### src/rtl/hgfe_pkg.sv
// Shared definitions for the hgfe digit link.
// Covers the line code table, framing constants and tx states.
package hgfe_pkg;

   localparam int FRAME_BITS = 6;
   localparam int DATA_BITS  = 4;

   localparam logic [3:0] CODE_TABLE [10] = '{
      4'b0000, 4'b0001, 4'b0011, 4'b0100, 4'b0101,
      4'b0111, 4'b1001, 4'b1011, 4'b1100, 4'b1101
   };

   typedef enum logic [1:0] {
      IDLE,
      START,
      DATA,
      STOP
   } tx_state_e;

   function automatic logic is_legal(input logic [3:0] d);
      return d <= 4'd9;
   endfunction

endpackage

### src/rtl/bcd2hgfe_enc.sv
// BCD digit to hgfe code, purely combinational.
// Illegal digits give code 0000 with legal_o low.
module bcd2hgfe_enc
   import hgfe_pkg::*;
(
   input  logic [3:0] digit_i,
   output logic [3:0] code_o,
   output logic       legal_o
);

   always_comb begin
      code_o = '0;
      for (int i = 0; i < 10; i++) begin
         if (digit_i == 4'(i)) code_o = CODE_TABLE[i];
      end
   end

   assign legal_o = is_legal(digit_i);

endmodule

### src/rtl/bcd2hgfe_tx.sv
// hgfe link transmitter: framed serial word plus parallel code.
// Frame is start, h, g, f, e, stop; each bit lasts BIT_CYCLES clocks.
module bcd2hgfe_tx
   import hgfe_pkg::*;
#(
   parameter int BIT_CYCLES = 1
) (
   input  logic       clk,
   input  logic       rst_n,
   input  logic       in_valid,
   output logic       in_ready,
   input  logic [3:0] in_digit,
   output logic       ser_out,
   output logic       busy,
   output logic [3:0] code_out,
   output logic       err
);

   logic [3:0] enc_code;
   logic       enc_legal;

   tx_state_e  state_q, state_d;
   logic [1:0] bit_q, bit_d;
   logic [7:0] cyc_q, cyc_d;
   logic [3:0] shift_q, shift_d;
   logic [3:0] code_q, code_d;
   logic       err_q, err_d;
   logic       accept;
   logic       bit_end;

   bcd2hgfe_enc u_enc (
      .digit_i (in_digit),
      .code_o  (enc_code),
      .legal_o (enc_legal)
   );

   assign accept  = in_valid && (state_q == IDLE);
   assign bit_end = (cyc_q == 8'(BIT_CYCLES - 1));

   always_comb begin
      state_d = state_q;
      bit_d   = bit_q;
      cyc_d   = cyc_q;
      shift_d = shift_q;
      code_d  = code_q;
      err_d   = 1'b0;
      unique case (state_q)
         IDLE: begin
            if (accept && enc_legal) begin
               state_d = START;
               shift_d = enc_code;
               code_d  = enc_code;
               cyc_d   = '0;
               bit_d   = '0;
            end else if (accept) begin
               err_d = 1'b1;
            end
         end
         START: begin
            cyc_d = bit_end ? '0 : cyc_q + 8'd1;
            if (bit_end) state_d = DATA;
         end
         DATA: begin
            cyc_d = bit_end ? '0 : cyc_q + 8'd1;
            if (bit_end) begin
               shift_d = {shift_q[2:0], 1'b0};
               bit_d   = bit_q + 2'd1;
               if (bit_q == 2'(DATA_BITS - 1)) state_d = STOP;
            end
         end
         STOP: begin
            cyc_d = bit_end ? '0 : cyc_q + 8'd1;
            if (bit_end) state_d = IDLE;
         end
         default: state_d = IDLE;
      endcase
   end

   always_ff @(posedge clk) begin
      if (!rst_n) begin
         state_q <= IDLE;
         bit_q   <= '0;
         cyc_q   <= '0;
         shift_q <= '0;
         code_q  <= '0;
         err_q   <= 1'b0;
      end else begin
         state_q <= state_d;
         bit_q   <= bit_d;
         cyc_q   <= cyc_d;
         shift_q <= shift_d;
         code_q  <= code_d;
         err_q   <= err_d;
      end
   end

   always_comb begin
      ser_out = 1'b1;
      unique case (state_q)
         START:   ser_out = 1'b0;
         DATA:    ser_out = shift_q[3];
         default: ser_out = 1'b1;
      endcase
   end

   assign in_ready = (state_q == IDLE);
   assign busy     = (state_q != IDLE);
   assign code_out = code_q;
   assign err      = err_q;

endmodule

### config.mk
export PLATFORM = ihp-sg13g2
export DESIGN_NAME = bcd2hgfe_tx
export DESIGN_NICKNAME = d
export VERILOG_FILES = /design/src/rtl/hgfe_pkg.sv /design/src/rtl/bcd2hgfe_enc.sv /design/src/rtl/bcd2hgfe_tx.sv
export SDC_FILE = /design/constraint.sdc
export NUM_CORES = 1
export LEC_CHECK = 0
export BUFFER_PORTS_ARGS = -buffer_cell sg13g2_buf_2
export CAP_MARGIN = 30
export CORE_UTILIZATION = 50
export CTS_CLUSTER_DIAMETER = 150
export CTS_CLUSTER_SIZE = 5
export DETAILED_ROUTE_END_ITERATION = 8
export PLACE_DENSITY = 0.7
export SLEW_MARGIN = 20
export SYNTH_ARGS = -nofsm -noshare
export SYNTH_HDL_FRONTEND = slang
export SYNTH_SLANG_ARGS = --single-unit
### constraint.sdc
create_clock -name clk -period 1.1 [get_ports clk]
set_input_delay 0.055 -clock clk [delete_from_list [all_inputs] [get_ports clk]]
set_output_delay 0.055 -clock clk [all_outputs]
set_load 0.02 [all_outputs]
### ihp-sg13g2_excerpts/config.mk
# Excerpt of ihp-sg13g2/config.mk
# The design's config.mk overrides what is set with ?=.
export DONT_USE_CELLS += \
sg13g2_lgcp_1 \
sg13g2_sighold \
sg13g2_slgcp_1 \
sg13g2_dfrbp_2
export MIN_ROUTING_LAYER    ?= Metal2
export MAX_ROUTING_LAYER    ?= Metal5
### ihp-sg13g2_excerpts/tech.lef
# Excerpt of ihp-sg13g2/lef/sg13g2_tech.lef
LAYER Metal2
  TYPE ROUTING ;
  DIRECTION VERTICAL ;
  PITCH 0.48 ;
  WIDTH 0.20 ;
END Metal2
LAYER Metal3
  TYPE ROUTING ;
  DIRECTION HORIZONTAL ;
  PITCH 0.42 ;
  WIDTH 0.20 ;
END Metal3
LAYER Metal4
  TYPE ROUTING ;
  DIRECTION VERTICAL ;
  PITCH 0.48 ;
  WIDTH 0.20 ;
END Metal4
LAYER Metal5
  TYPE ROUTING ;
  DIRECTION HORIZONTAL ;
  PITCH 0.42 ;
  WIDTH 0.20 ;
END Metal5
# Excerpt of ihp-sg13g2/lef/sg13g2_stdcell.lef
SITE CoreSite
  CLASS CORE ;
  SIZE 0.48 BY 3.78 ;
END CoreSite
### ihp-sg13g2_excerpts/setRC.tcl
# Excerpt of ihp-sg13g2/setRC.tcl
# kohm/um and pF/um, for estimates until the routed wires are extracted.
set_layer_rc -layer Metal2 -resistance 2.53519E-03 -capacitance 1.69121E-04
set_layer_rc -layer Metal3 -resistance 1.54329E-03 -capacitance 1.82832E-04
set_layer_rc -layer Metal4 -resistance 6.31424E-04 -capacitance 1.66454E-04
set_layer_rc -layer Metal5 -resistance 6.84051E-04 -capacitance 8.57431E-05
set_wire_rc -signal -resistance 2.07259E-03 -capacitance 1.73072E-04
set_wire_rc -clock -resistance 2.48603E-03 -capacitance 1.44812E-04
### ihp-sg13g2_excerpts/cells.lib
/* Excerpt of the cell library that the flow read, with its values unchanged. Cells: for some kinds
   of gate, the type with the most instances after synthesis. Some cells of the worst setup path
   after layout are included. Delay tables are given for some arcs of that path. Of an arc's
   conditions, only those that set its delay on the path are kept. Other cells, attributes and
   tables are omitted. */
/* ihp-sg13g2/lib/sg13g2_stdcell_typ_1p20V_25C.lib */
library (sg13g2_stdcell_typ_1p20V_25C) {
  delay_model : table_lookup;
  capacitive_load_unit (1,pf);
  leakage_power_unit : "1pW";
  time_unit : "1ns";
  voltage_unit : "1V";
  input_threshold_pct_fall : 50;
  input_threshold_pct_rise : 50;
  nom_temperature : 25;
  nom_voltage : 1.2;
  output_threshold_pct_fall : 50;
  output_threshold_pct_rise : 50;
  slew_lower_threshold_pct_fall : 20;
  slew_lower_threshold_pct_rise : 20;
  slew_upper_threshold_pct_fall : 80;
  slew_upper_threshold_pct_rise : 80;
  operating_conditions (sg13g2_stdcell_typ_1p20V_25C) {
    process : 1;
    temperature : 25;
    voltage : 1.2;
  }
  lu_table_template (TIMING_DELAY_7x7ds1) {
    variable_1 : input_net_transition;
    variable_2 : total_output_net_capacitance;
  }
  cell (sg13g2_a21oi_1) {
    area : 9.072;
    cell_leakage_power : 114.477;
    pin (Y) {
      direction : "output";
      function : "!((A1*A2)+B1)";
    }
    pin (A1) {
      direction : "input";
      capacitance : 0.00301392;
    }
    pin (A2) {
      direction : "input";
      capacitance : 0.00304949;
    }
    pin (B1) {
      direction : "input";
      capacitance : 0.00287829;
    }
  }
  cell (sg13g2_a221oi_1) {
    area : 14.5152;
    pin (Y) {
      direction : "output";
      function : "!((A1*A2)+(B1*B2)+C1)";
      timing () {
        related_pin : "A2";
        timing_sense : negative_unate;
        timing_type : combinational;
        when : "(A1 * B1 * !B2 * !C1)";
        cell_rise (TIMING_DELAY_7x7ds1) {
          index_1 ("0.0186, 0.0966, 0.174, 0.3294, 0.6408, 1.263, 2.5074");
          index_2 ("0.001, 0.0234, 0.039, 0.0648, 0.108, 0.18, 0.3");
          values ( \
            "0.118621, 0.318279, 0.455509, 0.682144, 1.06126, 1.69295, 2.74547", \
            "0.148888, 0.349803, 0.48724, 0.714417, 1.09371, 1.72585, 2.77782", \
            "0.16945, 0.373222, 0.510878, 0.738071, 1.11769, 1.74922, 2.80309", \
            "0.200227, 0.415539, 0.554807, 0.782205, 1.16219, 1.79458, 2.84683", \
            "0.241427, 0.486626, 0.633852, 0.867223, 1.24912, 1.88153, 2.93511", \
            "0.2868, 0.592015, 0.759565, 1.01333, 1.41199, 2.05194, 3.10514", \
            "0.339234, 0.742133, 0.949066, 1.24206, 1.68704, 2.36914, 3.44898" \
          );
        }
      }
    }
    pin (A1) {
      direction : "input";
      capacitance : 0.00296655;
    }
    pin (A2) {
      direction : "input";
      capacitance : 0.00300247;
    }
    pin (B1) {
      direction : "input";
      capacitance : 0.00292453;
    }
    pin (B2) {
      direction : "input";
      capacitance : 0.00302059;
    }
    pin (C1) {
      direction : "input";
      capacitance : 0.0028559;
    }
  }
  cell (sg13g2_dfrbpq_1) {
    area : 48.9888;
    cell_leakage_power : 510.516;
    pin (Q) {
      direction : "output";
      function : "IQ";
    }
    pin (CLK) {
      direction : "input";
      capacitance : 0.00276968;
    }
    pin (D) {
      direction : "input";
      capacitance : 0.00141962;
    }
    pin (RESET_B) {
      direction : "input";
      capacitance : 0.00508666;
    }
    ff (IQ,IQN) {
      clear : "RESET_B'";
      clocked_on : "CLK";
      next_state : "D";
    }
  }
  cell (sg13g2_dfrbpq_2) {
    area : 50.8032;
    pin (Q) {
      direction : "output";
      function : "IQ";
      timing () {
        related_pin : "CLK";
        timing_sense : non_unate;
        timing_type : rising_edge;
        cell_fall (TIMING_DELAY_7x7ds1) {
          index_1 ("0.0186, 0.0966, 0.174, 0.3294, 0.6408, 1.263, 2.5074");
          index_2 ("0.001, 0.0468, 0.078, 0.1296, 0.216, 0.36, 0.6");
          values ( \
            "0.166796, 0.229169, 0.264228, 0.321604, 0.417295, 0.576601, 0.841756", \
            "0.204373, 0.266674, 0.301771, 0.359087, 0.454836, 0.614001, 0.879566", \
            "0.229688, 0.291984, 0.327085, 0.384473, 0.480137, 0.639458, 0.904642", \
            "0.266348, 0.328652, 0.363775, 0.42114, 0.516847, 0.676008, 0.941281", \
            "0.317347, 0.379652, 0.414753, 0.472102, 0.567793, 0.727, 0.992259", \
            "0.386113, 0.448498, 0.483598, 0.540978, 0.636648, 0.795895, 1.06114", \
            "0.47277, 0.535037, 0.570129, 0.627507, 0.723248, 0.882508, 1.14765" \
          );
        }
      }
    }
    pin (CLK) {
      direction : "input";
      capacitance : 0.00277906;
    }
    pin (D) {
      direction : "input";
      capacitance : 0.00142328;
    }
    pin (RESET_B) {
      direction : "input";
      capacitance : 0.00513072;
    }
    ff (IQ,IQN) {
      clear : "RESET_B'";
      clocked_on : "CLK";
      next_state : "D";
    }
  }
  cell (sg13g2_nand2_1) {
    area : 7.2576;
    cell_leakage_power : 81.2456;
    pin (Y) {
      direction : "output";
      function : "!(A*B)";
    }
    pin (A) {
      direction : "input";
      capacitance : 0.00288593;
    }
    pin (B) {
      direction : "input";
      capacitance : 0.00297812;
    }
  }
  cell (sg13g2_nor2_1) {
    area : 7.2576;
    cell_leakage_power : 82.9235;
    pin (Y) {
      direction : "output";
      function : "!(A+B)";
    }
    pin (A) {
      direction : "input";
      capacitance : 0.00304068;
    }
    pin (B) {
      direction : "input";
      capacitance : 0.00291906;
    }
  }
  cell (sg13g2_o21ai_1) {
    area : 9.072;
    cell_leakage_power : 126.64;
    pin (Y) {
      direction : "output";
      function : "!((A1+A2)*B1)";
    }
    pin (A1) {
      direction : "input";
      capacitance : 0.00337155;
    }
    pin (A2) {
      direction : "input";
      capacitance : 0.0033406;
    }
    pin (B1) {
      direction : "input";
      capacitance : 0.00320963;
    }
  }
}
Cells and area after synthesis, for the excerpt's cell types
{"cell": "dfrbpq_1", "count": 21, "total_area_um2": 1028.8}
{"cell": "a21oi_1", "count": 17, "total_area_um2": 154.2}
{"cell": "o21ai_1", "count": 13, "total_area_um2": 117.9}
{"cell": "nand2_1", "count": 13, "total_area_um2": 94.3}
{"cell": "nor2_1", "count": 8, "total_area_um2": 58.1}
{"cell": "a221oi_1", "count": 2, "total_area_um2": 29.0}
{"cell": "other types (21)", "count": 63, "total_area_um2": 654.9}
{"cell": "all cells", "count": 137, "total_area_um2": 2137.3}

Worst setup path after layout, arc by arc
With extracted wires. A load is pins plus wire; the timer also models wire resistance, so a delay can differ from the table's value at that load.
{"block": "layout_launch", "path_kind": "reg-to-reg", "launch_clock_arrival_ns": 0.1886}
{"cell": "dfrbpq_2", "arc": "CLK to Q", "edge_in_out": "rise to fall", "input_wire_delay_ns": 0.0000, "input_transition_ns": 0.0608, "fanout": 4, "load_cap_pF": 0.0227, "cell_delay_ns": 0.2164, "out_arrival_ns": 0.4050}
{"cell": "nor4_2", "arc": "A to Y", "edge_in_out": "fall to rise", "input_wire_delay_ns": 0.0004, "input_transition_ns": 0.0473, "fanout": 2, "load_cap_pF": 0.0100, "cell_delay_ns": 0.1743, "out_arrival_ns": 0.5797}
{"cell": "nand3_1", "arc": "B to Y", "edge_in_out": "rise to fall", "input_wire_delay_ns": 0.0001, "input_transition_ns": 0.1438, "fanout": 3, "load_cap_pF": 0.0131, "cell_delay_ns": 0.1720, "out_arrival_ns": 0.7518}
{"cell": "buf_1", "arc": "A to X", "edge_in_out": "fall to fall", "input_wire_delay_ns": 0.0001, "input_transition_ns": 0.1415, "fanout": 1, "load_cap_pF": 0.0036, "cell_delay_ns": 0.1036, "out_arrival_ns": 0.8555}
{"cell": "a221oi_1", "arc": "A2 to Y", "edge_in_out": "fall to rise", "input_wire_delay_ns": 0.0000, "input_transition_ns": 0.0257, "fanout": 1, "load_cap_pF": 0.0033, "cell_delay_ns": 0.1422, "out_arrival_ns": 0.9977}
{"cell": "nand2b_1", "arc": "A_N to Y", "edge_in_out": "rise to rise", "input_wire_delay_ns": 0.0000, "input_transition_ns": 0.1144, "fanout": 1, "load_cap_pF": 0.0044, "cell_delay_ns": 0.1003, "out_arrival_ns": 1.0981}
{"block": "layout_path_end", "t_arrival_ns": 1.0981, "required_ns": 1.1711, "slack_ns": 0.0730}

==> results_dict.tcl <==
set metrics [dict create \
    grt_max_degree 9 \
    synthDominantCellAreaShare_pct 48.1 \
    r2r-start "cyc_q[3]" \
    clkSinkCount 21 \
    p_per_area_nw_per_um2 624 \
    crit_cells 5 \
    ys.flop_type "dfrbpq_1" \
    grt_pass1_vias 1049 \
    vias_per_cell 5.77 \
    port_buffers 14 \
    gr-total-overflow 0 \
    critical-path-top-delay-family "simple AND/OR/NAND/NOR gates" \
    grt_use_total_pct 5.59 \
    n_antenna_cell 0 \
    yosysTopAreaCell "dfrbpq_1" \
    yosys_warnings 1 \
    setup_violations 0 \
    drtAntennaViolNets 0 \
    syn2layout_area_growth_pct 19.6 \
    worstPathMaxFanout 4 \
    clkTransAtPathRegs_ps 60 \
    grt_pass1_wl_um 6060 \
    yosys-top-cells-count "dfrbpq_1 (21), a21oi_1 (17), nand2_1 (13), o21ai_1 (13)" \
    r2r-end "shift_q[3]" \
    place_hpwl_um 2900 \
    hold_class "in2reg" \
    fin_crit_ps 1030 \
    peakVddDrop_v 0.00446 \
    wl_um 3730 \
    drt_iter0_drc 188 \
    startpoint "cyc_q[3]" \
    cts_hold_buf 0 \
    worst_hold_slack_ps 73.4 \
    dpl.cell_count 181 \
    maxSlewHeadroom_pct 89.4 \
    multi_input_area_um2 1020 \
    n_tap_cell 0 \
    critical_path.startpoint_type "register" \
    htree_levels 2 \
    fin_tns_setup_ps 0 \
    vias 1096 \
    crit_required_ps 1170 \
    cp_data_arrival_time_ps 1100 \
    skew_ps 7.58 \
    syn_area_per_cell_um2 15.6 \
    core-area_um2 3920 \
    fill_cells 212 \
    endpoint "shift_q[3]" \
    synth.distinct_cells 27 \
    place_ws_ps 83.5 \
    clk_latency_ps 190 \
    synth-seq-cells 21 \
    ys_seq_area_share_pct 48.1 \
    timing.fmax_mhz 974 \
    worst-r2r-setup-slack_ps 70 \
    crit_path_end_kind "register" \
    clockBufferDepth 2 \
    maxCapViolations 0 \
    post-route-period-util_pct 93.4 \
    seq_area_um2 1040 \
    place_congestion 0.446 \
    io_pins 15 \
    worstSetupPathType "reg2reg" \
    setup_ws_ps 72.9 \
    p_leak_nw 93.1 \
    root_buffer "buf_2" \
    numCtsBuffers 5 \
    fanout_violations 0 \
    synth_area_leaders "dfrbpq_1 (48%), a21oi_1 (7.2%), o21ai_1 (5.5%), nand2_1 (4.4%), nand4_1 (3.6%)" \
    antenna_found_initial 0 \
    die_x_um 100 \
    drtPass1Iterations 4 \
    worst_pin_slew_ps 266 \
    cp_num_buf_inv 1 \
    cts_tree "built" \
    drive_gt1_share_pct 17.9 \
    fp-row-count 16 \
    drc 0 \
    initial_core_util_pct 54.5 \
    synth_most_common_cell "dfrbpq_1" \
    cpMaxStageDelayCell "dfrbpq_2" \
    final_nets 196 \
    routedWlPerCell_um 19.6 \
    die_h_um 100 \
    hold_violations 0 \
    final_cells 190 \
    dieArea_um2 10100 \
    worstRegToRegCells 5 \
    path_cells "nor4_2 > nand3_1 > buf_1 > a221oi_1 > nand2b_1" \
    cpPeakStageDelay_ps 220 \
    syn_area_um2 2140 \
    outcome "complete, no violations" \
    synthCells 137 \
    final_max_slew_viol_count 0 \
    rsz0062_at_grt "no" \
    hold_path_depth 3 \
]
==> where the power goes <==
group	internal [W]	switching [W]
Clock	0.0000990	0.000161
Sequential	0.00107	0.0000148
Combinational	0.0000935	0.000153
==> worst min-delay path: stages <==
cell,delay [ps]
buf_2,100
nand2_1,50
a21oi_1,30
==> metal layers <==
layer   part of all wire, %  up-vias  track usage [%]  wire length, µm
Metal2                   56      470             15.8             2100
Metal4                  4.5        2                0              169
Metal1                    -      585                -                -
Metal3                   39       39             7.61             1460
Metal5                0.080        -                0                3
==> final cells by class <==
| cell class | count | share of cell area [%] |
|---|---|---|
| timing repair buffer | 30 | 9.94 |
| clock buffer | 5 | 1.77 |
| sequential | 21 | 40.5 |
| clock inverter | 3 | 0.639 |
| multi-input combinational | 104 | 39.9 |
| inverter | 6 | 1.28 |
| tie | 21 | 5.96 |
==> registers in the layout, summed over array words and instances (netlist names) <==
signal,cells
state_q,2
shift_q,4
cyc_q,8
bit_q,2
err,1
code_out,4
==> through the flow <==
step	total power [W]	area, µm²	util, %
after detailed placement	0.00134	2470	63.0
after CTS	0.00160	2530	64.6
final	0.00160	2560	65.2
after global placement	0.00134	2470	63.0
after floorplan	0.00126	2280	-
after global routing	0.00166	2560	65.2
==> cells by family after synthesis <==
logic type,after synthesis,synth area share (%)
AOI/OAI and AO/OA,34,15.1
other,1,0.340
DFF,21,48.1
and+or+nand+nor,67,30.4
buffers and inverters,11,3.99
xor gates and xnor gates,3,2.04
==> repair_timing <==
action	in CTS	in global routing
setup buffers	0	1
endpoints found under the setup margin	0	4
resized for setup	0	10
==> cells in the final DEF (no fill, tap or decap), types with 2 or more instances in the layout <==
cell type,netlist,final
nor4_2,2,2
buf_2,1,25
a221oi_1,2,2
a21oi_1,17,17
buf_1,2,10
inv_1,6,9
nor2b_1,3,2
dfrbpq_2,0,4
nand3_1,7,7
xnor2_1,2,2
nand2b_1,8,8
and2_1,2,2
nand4_1,7,7
tiehi,1,21
dfrbpq_1,21,17
nand3b_1,6,6
nor3_1,4,4
o21ai_1,13,13
or2_1,2,2
nor2_1,8,8
nand2_1,13,13
a22oi_1,2,2
==> how the worst min path moves through the flow <==
stage | start | end | slack (ps)
5_1_grt | rst_n | cyc_q[4] | 60
3_3_place_gp | rst_n | cyc_q[4] | 270
3_5_place_dp | rst_n | cyc_q[4] | 280
6_report | rst_n | cyc_q[4] | 70
4_1_cts | rst_n | cyc_q[4] | 60
2_1_floorplan | in_valid | err | 160
(Power assumes the default switching activity.)
